### src/rtl/regfile_pkg.sv
// regfile_pkg
//   Shared definitions for the regfile_pc block and its pc_unit sub-module:
//   default geometry, the PC step, PC/LR index derivation, the PC source
//   encoding used by the PC priority mux, and a byte-lane merge helper.
package regfile_pkg;

  // Default geometry: 16 registers of 32 bits, last two are LR and PC.
  localparam int DEF_DATA_W = 32;
  localparam int DEF_NREGS  = 16;

  // Sequential fetch advances by one 32-bit instruction word.
  localparam int PC_STEP = 4;

  // Widest datapath the merge helper supports. Callers zero-extend into it
  // and truncate the result back to their own width.
  localparam int MERGE_W = 256;

  // Which source the PC takes on the next edge, in priority order.
  typedef enum logic [1:0] {
    PC_SRC_HOLD   = 2'd0,
    PC_SRC_STEP   = 2'd1,
    PC_SRC_WRITE  = 2'd2,
    PC_SRC_BRANCH = 2'd3
  } pc_src_e;

  // The PC is always the highest-numbered register.
  function automatic int pc_index(input int nregs);
    return nregs - 1;
  endfunction

  // The link register sits just below the PC.
  function automatic int lr_index(input int nregs);
    return nregs - 2;
  endfunction

  // Replace the bytes of old_val selected by lane_en with those of new_val.
  function automatic logic [MERGE_W-1:0] byte_merge(
    input logic [MERGE_W-1:0]   old_val,
    input logic [MERGE_W-1:0]   new_val,
    input logic [MERGE_W/8-1:0] lane_en
  );
    logic [MERGE_W-1:0] res;
    res = old_val;
    for (int b = 0; b < MERGE_W / 8; b++) begin
      if (lane_en[b]) begin
        res[8*b +: 8] = new_val[8*b +: 8];
      end
    end
    return res;
  endfunction

endpackage

### src/rtl/regfile_pc_pc_unit.sv
// pc_unit
//   Program counter register with its update priority mux and the +4 link
//   value used by branch-and-link.
//
// Ports
//   clk    in   rising-edge clock
//   reset  in   asynchronous active-low reset, PC <- RESET_PC
//   adv    in   advance PC by one word (0 = fetch stall)
//   ib     in   take branch to bv this cycle (highest priority)
//   bv     in   branch target, low two bits ignored
//   pc_wr  in   full-width architectural write to the PC register
//   pc_wd  in   data for pc_wr, low two bits ignored
//   pc     out  current PC (registered, no combinational path from inputs)
//   link   out  current PC + 4, the return address for branch-and-link
module pc_unit
  import regfile_pkg::*;
#(
  parameter int                DATA_W   = DEF_DATA_W,
  parameter logic [DATA_W-1:0] RESET_PC = '0
) (
  input  logic              clk,
  input  logic              reset,
  input  logic              adv,
  input  logic              ib,
  input  logic [DATA_W-1:0] bv,
  input  logic              pc_wr,
  input  logic [DATA_W-1:0] pc_wd,
  output logic [DATA_W-1:0] pc,
  output logic [DATA_W-1:0] link
);

  localparam logic [DATA_W-1:0] ALIGN_MASK = ~DATA_W'(3);
  localparam logic [DATA_W-1:0] STEP       = DATA_W'(PC_STEP);

  pc_src_e           src;
  logic [DATA_W-1:0] pc_reg;
  logic [DATA_W-1:0] pc_next;

  // Branch beats an explicit PC write, which beats sequential advance.
  always_comb begin
    src = PC_SRC_HOLD;
    if (ib) begin
      src = PC_SRC_BRANCH;
    end else if (pc_wr) begin
      src = PC_SRC_WRITE;
    end else if (adv) begin
      src = PC_SRC_STEP;
    end
  end

  // Targets are forced word-aligned; the increment wraps modulo 2^DATA_W.
  always_comb begin
    pc_next = pc_reg;
    case (src)
      PC_SRC_BRANCH: pc_next = bv & ALIGN_MASK;
      PC_SRC_WRITE:  pc_next = pc_wd & ALIGN_MASK;
      PC_SRC_STEP:   pc_next = pc_reg + STEP;
      default:       pc_next = pc_reg;
    endcase
  end

  always_ff @(posedge clk or negedge reset) begin
    if (!reset) begin
      pc_reg <= RESET_PC;
    end else begin
      pc_reg <= pc_next;
    end
  end

  assign pc   = pc_reg;
  assign link = pc_reg + STEP;

endmodule

### src/rtl/regfile_pc.sv
// regfile_pc
//   Parametrised CPU register file with an integrated program counter.
//   NREGS-1 general registers (the top one of which is the link register)
//   plus the PC at index NREGS-1. Two registered read ports with write-first
//   bypass, one byte-lane-enabled write port, and hardware link write for
//   branch-and-link.
//
// Ports
//   clk       in   rising-edge clock
//   reset     in   asynchronous active-low reset
//   ra1, ra2  in   read addresses
//   rd1, rd2  out  registered read data (next-state value of the register;
//                  the PC index returns pre-update PC + PC_READ_OFS)
//   we        in   write enable
//   wa        in   write address
//   wd        in   write data
//   wbe       in   byte-lane enables, bit i covers wd[8i+7:8i]
//   adv       in   PC advance (0 = fetch stall)
//   ib        in   take branch this cycle
//   bv        in   branch target
//   bl        in   branch links (only with ib)
//   iaddr     out  current PC, straight from the PC register
module regfile_pc
  import regfile_pkg::*;
#(
  parameter int                DATA_W      = DEF_DATA_W,
  parameter int                NREGS       = DEF_NREGS,
  parameter logic [DATA_W-1:0] RESET_PC    = '0,
  parameter logic [DATA_W-1:0] PC_READ_OFS = DATA_W'(8),
  localparam int               AW          = $clog2(NREGS)
) (
  input  logic                clk,
  input  logic                reset,
  input  logic [AW-1:0]       ra1,
  input  logic [AW-1:0]       ra2,
  output logic [DATA_W-1:0]   rd1,
  output logic [DATA_W-1:0]   rd2,
  input  logic                we,
  input  logic [AW-1:0]       wa,
  input  logic [DATA_W-1:0]   wd,
  input  logic [DATA_W/8-1:0] wbe,
  input  logic                adv,
  input  logic                ib,
  input  logic [DATA_W-1:0]   bv,
  input  logic                bl,
  output logic [DATA_W-1:0]   iaddr
);

  localparam int            PC_IDX  = pc_index(NREGS);
  localparam int            LR_IDX  = lr_index(NREGS);
  localparam logic [AW-1:0] PC_ADDR = AW'(PC_IDX);

  // Only a write covering every lane may redirect the PC; a partial write
  // to the PC index is dropped completely.
  logic pc_wr;
  logic link_en;

  assign pc_wr   = we && (wa == PC_ADDR) && (&wbe);
  assign link_en = ib && bl;

  logic [DATA_W-1:0] pc;
  logic [DATA_W-1:0] link_val;

  pc_unit #(
    .DATA_W   (DATA_W),
    .RESET_PC (RESET_PC)
  ) u_pc (
    .clk   (clk),
    .reset (reset),
    .adv   (adv),
    .ib    (ib),
    .bv    (bv),
    .pc_wr (pc_wr),
    .pc_wd (wd),
    .pc    (pc),
    .link  (link_val)
  );

  // Value each register will hold after this edge; this doubles as the
  // read source so a same-cycle write or link is seen by the read ports.
  logic [DATA_W-1:0] read_view [NREGS];

  generate
    for (genvar gi = 0; gi < NREGS - 1; gi++) begin : g_gpr
      localparam bit IS_LR = (gi == LR_IDX);

      logic              hit;
      logic [DATA_W-1:0] q_reg;
      logic [DATA_W-1:0] q_next;

      assign hit = we && (wa == AW'(gi));

      // Link wins over any writeback to LR in the same cycle, all lanes.
      always_comb begin
        q_next = q_reg;
        if (hit) begin
          q_next = DATA_W'(byte_merge(MERGE_W'(q_reg), MERGE_W'(wd),
                                      (MERGE_W/8)'(wbe)));
        end
        if (IS_LR && link_en) begin
          q_next = link_val;
        end
      end

      always_ff @(posedge clk or negedge reset) begin
        if (!reset) begin
          q_reg <= '0;
        end else begin
          q_reg <= q_next;
        end
      end

      assign read_view[gi] = q_next;
    end
  endgenerate

  // The PC index reads the pre-update PC plus the pipeline offset; a branch
  // or PC write in the same cycle is deliberately not forwarded.
  assign read_view[PC_IDX] = pc + PC_READ_OFS;

  always_ff @(posedge clk or negedge reset) begin
    if (!reset) begin
      rd1 <= '0;
      rd2 <= '0;
    end else begin
      rd1 <= read_view[ra1];
      rd2 <= read_view[ra2];
    end
  end

  assign iaddr = pc;

endmodule

### config.mk
export PLATFORM = ihp-sg13g2
export DESIGN_NAME = regfile_pc
export DESIGN_NICKNAME = d
export VERILOG_FILES = /design/src/rtl/regfile_pkg.sv /design/src/rtl/regfile_pc_pc_unit.sv /design/src/rtl/regfile_pc.sv
export SDC_FILE = /design/constraint.sdc
export NUM_CORES = 2
export LEC_CHECK = 0
export ABC_AREA = 1
export ABC_CLOCK_PERIOD_IN_PS = 4700
export BUFFER_PORTS_ARGS = -buffer_cell sg13g2_buf_1
export CORE_UTILIZATION = 65
export DETAILED_ROUTE_END_ITERATION = 6
export PLACE_DENSITY = 0.91
export SLEW_MARGIN = 20
export SYNTH_ARGS = -nofsm -noshare
export SYNTH_HDL_FRONTEND = slang
export SYNTH_SLANG_ARGS = --single-unit
export TNS_END_PERCENT = 30
### constraint.sdc
create_clock -name clk -period 4.7 [get_ports clk]
set_input_delay 0.235 -clock clk [delete_from_list [all_inputs] [get_ports clk]]
set_output_delay 0.235 -clock clk [all_outputs]
set_load 0.05 [all_outputs]
## Yosys cells after proc, flatten, opt, wreduce, memory -nomap -nowiden

Index checks and enable logic that the tools add are counted.

| word-level totals | value |
|---|---|
| register bits | 576 |
| input port bits | 86 |
| output and inout port bits | 96 |
| logic and storage cells | 149 |

| cells by class | value |
|---|---|
| add/subtract/negate cells | 2 |
| order comparisons | 2 |
| equal/unequal tests | 18 |
| multiplexer cells | 86 |
| bitwise gates (word level) | 2 |
| reductions and logical operators | 21 |

Operator list:

| cell | count |
|---|---|
| $mux 32 | 20 |
| $mux 8 | 60 |
| $bmux 32 s4 | 2 |
| $pmux 32 s3 | 1 |
| $add 32x3->32 const B | 1 |
| $add 32x4->32 const B | 1 |
| $eq 4x4->1 const B | 8 |
| $logic_and 1x1->1 | 18 |
| $eq 4x3->1 const B | 4 |
| $ge 5x5->1 const B | 2 |
| $not 4->5 | 2 |
| $eq 4x2->1 const B | 2 |
| $eq 2x2->1 const B | 2 |
| $eq 4x1->1 const B | 1 |
| $logic_not 4->1 | 1 |
| $mux 2 | 2 |
| $reduce_and 4->1 | 1 |
| $reduce_bool 3->1 | 1 |
| $eq 2x1->1 const B | 1 |
| $mux 1 | 1 |

## Logic depth before layout (Yosys ltp)

| logic depth | value |
|---|---|
| depth in word-level cells | 7 |
| depth in mapped cells | 17 |

## Modules after synthesis

From an unflattened synthesis, not the netlist that was laid out.

| unflattened totals | value |
|---|---|
| cell total of the unflattened synthesis | 4334 |
| area total of the unflattened synthesis | 59520.7 um2 |

By module, submodules not included:

| module | instances | cells each | area an instance (um2) |
|---|---|---|---|
| regfile_pc | 1 | 4082 | 55967.8 |
| pc_unit | 1 | 252 | 3552.9 |

## Least setup slack after synthesis

No wires, ideal clock.

| timing | value |
|---|---|
| path type | register to register |
| from | reg u_pc.pc_reg[4] (netlist: u_pc.pc[4]) |
| to | reg rd1[16] |
| library setup time | 118 ps |
| arrival time | 1608 ps |
| path slack | 2974 ps |
| stages on the path, launching flop included | 17 |
| path buffers | 3 |
| period minus slack after synthesis | 1726 ps |
| cells stage by stage | dfrbpq_1 -> buf_16 -> nand3_1 -> buf_4 -> nor2_2 -> buf_8 -> nand2_2 -> nor2_2 -> nand3b_1 -> xnor2_1 -> inv_2 -> a21oi_2 -> o21ai_1 -> nand2_1 -> nand2_2 -> nand2_2 -> nand2_2 |

| between the ends | value |
|---|---|
| word-level cells in the longest chain between the ends | 5 |

RTL lines:

| item | RTL line | text |
|---|---|---|
| from (decl) | regfile_pc_pc_unit.sv:36 | `logic [DATA_W-1:0] pc_reg;` |
| from (signal assigned) | regfile_pc_pc_unit.sv:66 | `pc_reg <= pc_next;` |
| $add 32x3->32 | regfile_pc_pc_unit.sv:71 | `assign link = pc_reg + STEP;` |
| $mux 32 | regfile_pc.sv:100 | `if (IS_LR && link_en) begin` |
| named net g_gpr[14].q_next[16] | regfile_pc.sv:89 | `logic [DATA_W-1:0] q_next;` |
| $bmux 32 s4 | regfile_pc.sv:126 | `rd1 <= read_view[ra1];` |
| $mux 32 (not written as such) (2 in series) | regfile_pc.sv:126 |  |
| to (signal assigned) | regfile_pc.sv:126 |  |
| to (decl) | regfile_pc.sv:36 | `output logic [DATA_W-1:0] rd1,` |

The timed path passes the listed nets, and every way through them passes these cells. The select of a mux whose other input is x is not followed.
A chain may end at the register's enable or synchronous reset.

## Worst setup path in the final report

| timing | value |
|---|---|
| from | in wa[3] |
| to | reg rd2[25] |

RTL lines:

| item | RTL line | text |
|---|---|---|
| from (decl) | regfile_pc.sv:39 | `input logic [AW-1:0] wa,` |
| $eq 4x4->1 | regfile_pc.sv:91 | `assign hit = we && (wa == AW'(gi));` |
| $logic_and 1x1->1 | regfile_pc.sv:91 |  |
| $mux 32 | regfile_pc.sv:96 | `if (hit) begin` |
| named net g_gpr[9].q_next[25] | regfile_pc.sv:89 |  |
| $bmux 32 s4 | regfile_pc.sv:127 | `rd2 <= read_view[ra2];` |
| $mux 32 (not written as such) (2 in series) | regfile_pc.sv:127 |  |
| to (signal assigned) | regfile_pc.sv:127 |  |
| to (decl) | regfile_pc.sv:37 | `output logic [DATA_W-1:0] rd2,` |

The timed path passes the listed nets, and every way through them passes these cells. The select of a mux whose other input is x is not followed.

==> flow_summary.toml <==
[timing]
clock_skew_ns = 0.00755
setup_viol = 0
finalCriticalPeriod_ns = 2.67
finalCritPeriodShare_pct = 56.8
worstMarginPinSlew_ns = 0.828
rsz0062_at_grt = "no"
maxSlewViolCount = 0
slew_headroom_pct = 67.0
drv_fanout = 1
hold_slack_ns = 0.0888
fin_setup_tns_ns = 0
hold_viol = 0
fmax_mhz = 375
worst_slack_ns = 2.03

[die]
dieHeight_um = 334
start_util_pct = 66.1
taps = 0
core_um2 = 88200
rows = 78
die_x_um = 334
dieArea_um2 = 112000
boundaryPins = 182

[yosys]
yosysTopAreaCellShare_pct = 48.3
synth-main-ff-cell = "dfrbpq_1"
syn_area_per_cell_um2 = 14.5
syn_area_um2 = 58300
synth-seq-cells = 574
yosys.area.top_type = "dfrbpq_1"
yosys.cell_types.count = 37
yosys_warnings = 1
ys_seq_area_share_pct = 48.3
syn_inst = 4014
synth_area_leaders = "dfrbpq_1 48%, nand2_1 9.5%, o21ai_1 8.5%"
synth.most_common_cell = "nand2_1"
yosys-top-cells-count = "766 x nand2_1, 574 x dfrbpq_1, 543 x o21ai_1, 445 x nand3_1, 333 x nand2b_1"

[place]
pre_cts_ws_ns = 1.88
place_congestion = 0.569
hpwl_um = 113000
port_buffers = 177

[detailed_routing]
drt-initial-drc-count = 3744
wl_per_cell_um = 34.3
dr.pass1.iters = 5
antenna_left = 0
vias = 32800
wl_metal4_um = 17900
drt_wl_total_um = 151000
drt-metal2-wl_um = 62300
via_per_inst = 7.45
drc = 0
metal3_length_um = 69500

[power]
clkPwrFrac_pct = 30.9
p_sw_share_pct = 21.7
seqPwrFrac_pct = 54.1
ir_worst_vdd_v = 0.00447
intPower_uw = 11400
p_switching_uw = 3160
combPwrFrac_pct = 15.0
power_uw = 14600
leakagePower_uw = 1.97
powerDensity_nw_per_um2 = 228

[cells_and_area]
antenna-diode-count = 0
nFillCells = 3741
largest_reg_flops = 480
fin_nets = 4483
area.growth.synth_to_final_pct = 9.70
drive_gt1_share_pct = 3.20

[outcome]
failed_checks = "max-fanout violations"
status = "finished, violations left"

[global_routing]
gr-total-overflow = 0
grt_max_degree = 17
antenna_found_initial = 1
grt_util_all_layers_pct = 17.1
grt_pass1_wl_um = 226000
grt_pass1_vias = 30500

[critical_path]
end_kind = "register"
crit_fanout = 8
required_ns = 4.91
cp-start-kind = "primary input"
worstSetupPathType = "primary input to register"
cp.arrival_ns = 2.87

[clocking]
cts_tree = "built"
cts.sinks = 574
h-tree-depth = 4
cts_hold_buf = 0
cts_resized = 0
cts_root_buf = "buf_16"
clock_latency_ns = 0.33
path_clk_slew_ns = 0.02
cts_max_path_buffers = 3
numCtsBuffers = 89
postCtsSetupRepairBufs = 0

[worst_hold_path]
min_path_type = "primary input to register"

[flow_run]
maxCapViolCount = 0
-- through the flow --
stage | instance area [µm²] | cells | utilization [%]
floorplan | 58300 | 4015 | -
finish | 63900 | 4404 | 72.5
detailed placement | 59500 | 4306 | 67.5
global placement | 59500 | 4306 | 67.5
CTS | 63900 | 4404 | 72.5
global route | 63900 | 4404 | 72.5
-- area by class of cell --
type	instances	area, µm²	area share [%]
Sequential cell	574	28100	44.0
Multi-Input combinational cell	2863	25400	39.7
Inverter	181	1000	1.57
Clock buffer	97	4400	6.88
Tie cell	2	14.5	0.0227
Clock inverter	1	7.26	0.0114
Timing Repair Buffer	686	4980	7.79
-- cell usage in the layout (no fill, tap or decap), drive strengths merged, types with 21 or more instances in the layout --
cell type,Yosys,final
nand2b,333,333
xnor2,21,21
inv,181,182
a22oi,177,177
o21ai,543,543
nor2,136,136
nor3,31,31
buf,393,783
nand2,787,787
a221oi,78,78
nand3,445,445
dfrbpq,574,574
a21oi,246,246
and2,24,24
-- cells by family after synthesis --
group | count (synthesis) | synth area share, %
AO/OA/AOI/OAI | 1052 | 17.7
XOR/XNOR | 23 | 0.573
buffers and inverters | 576 | 8.14
flip-flops | 574 | 48.3
multiplexers | 6 | 0.193
other | 1 | 0.0125
AND/OR/NAND/NOR | 1782 | 25.1
-- power groups by stage --
stage | sequential, µW | combinational, µW | clock (µW)
2_1_floorplan | 8030 | 1330 | 0
4_1_cts | 7870 | 2110 | 4470
3_5_place_dp | 7910 | 2060 | 0
3_3_place_gp | 7890 | 1990 | 0
5_1_grt | 7910 | 2350 | 4630
6_report | 7880 | 2190 | 4500
-- metal layers --
metal	track usage, %	share of wire, %
Metal2	39.6	41
Metal4	1.56	12
Metal5	0.306	0.94
Metal3	28.1	46
-- worst max-delay path, cell delays in order --
cell and delay, ns:
buf_1 0.10, nor2b_1 0.46, nor2b_1 0.57, nand2_1 0.40, buf_1 0.19, buf_1 0.16
o21ai_1 0.19, nand2b_1 0.12, nand3_1 0.11, a21oi_1 0.13, nand2_1 0.15, nand2_1 0.06
-- path summary, 6_finish.rpt --
check                                              from                            to  slack [ns]  cells after the start
min in group asynchronous                         reset  g_gpr[9].q_reg[29]$_DFF_PN0_        0.44                      2
min                                               bv[2]        u_pc.pc[2]$_DFFE_PN0P_        0.09                      3
min reg2reg                g_gpr[12].q_reg[7]$_DFF_PN0_  g_gpr[12].q_reg[7]$_DFF_PN0_        0.30                      2
max reg2reg                      u_pc.pc[4]$_DFFE_PN0P_             rd1[19]$_DFF_PN0_        2.32                     12
max in group asynchronous                         reset   g_gpr[5].q_reg[5]$_DFF_PN0_        3.02                      7
max                                               wa[3]             rd2[25]$_DFF_PN0_        2.03                     12
(Power assumes the default switching activity.)
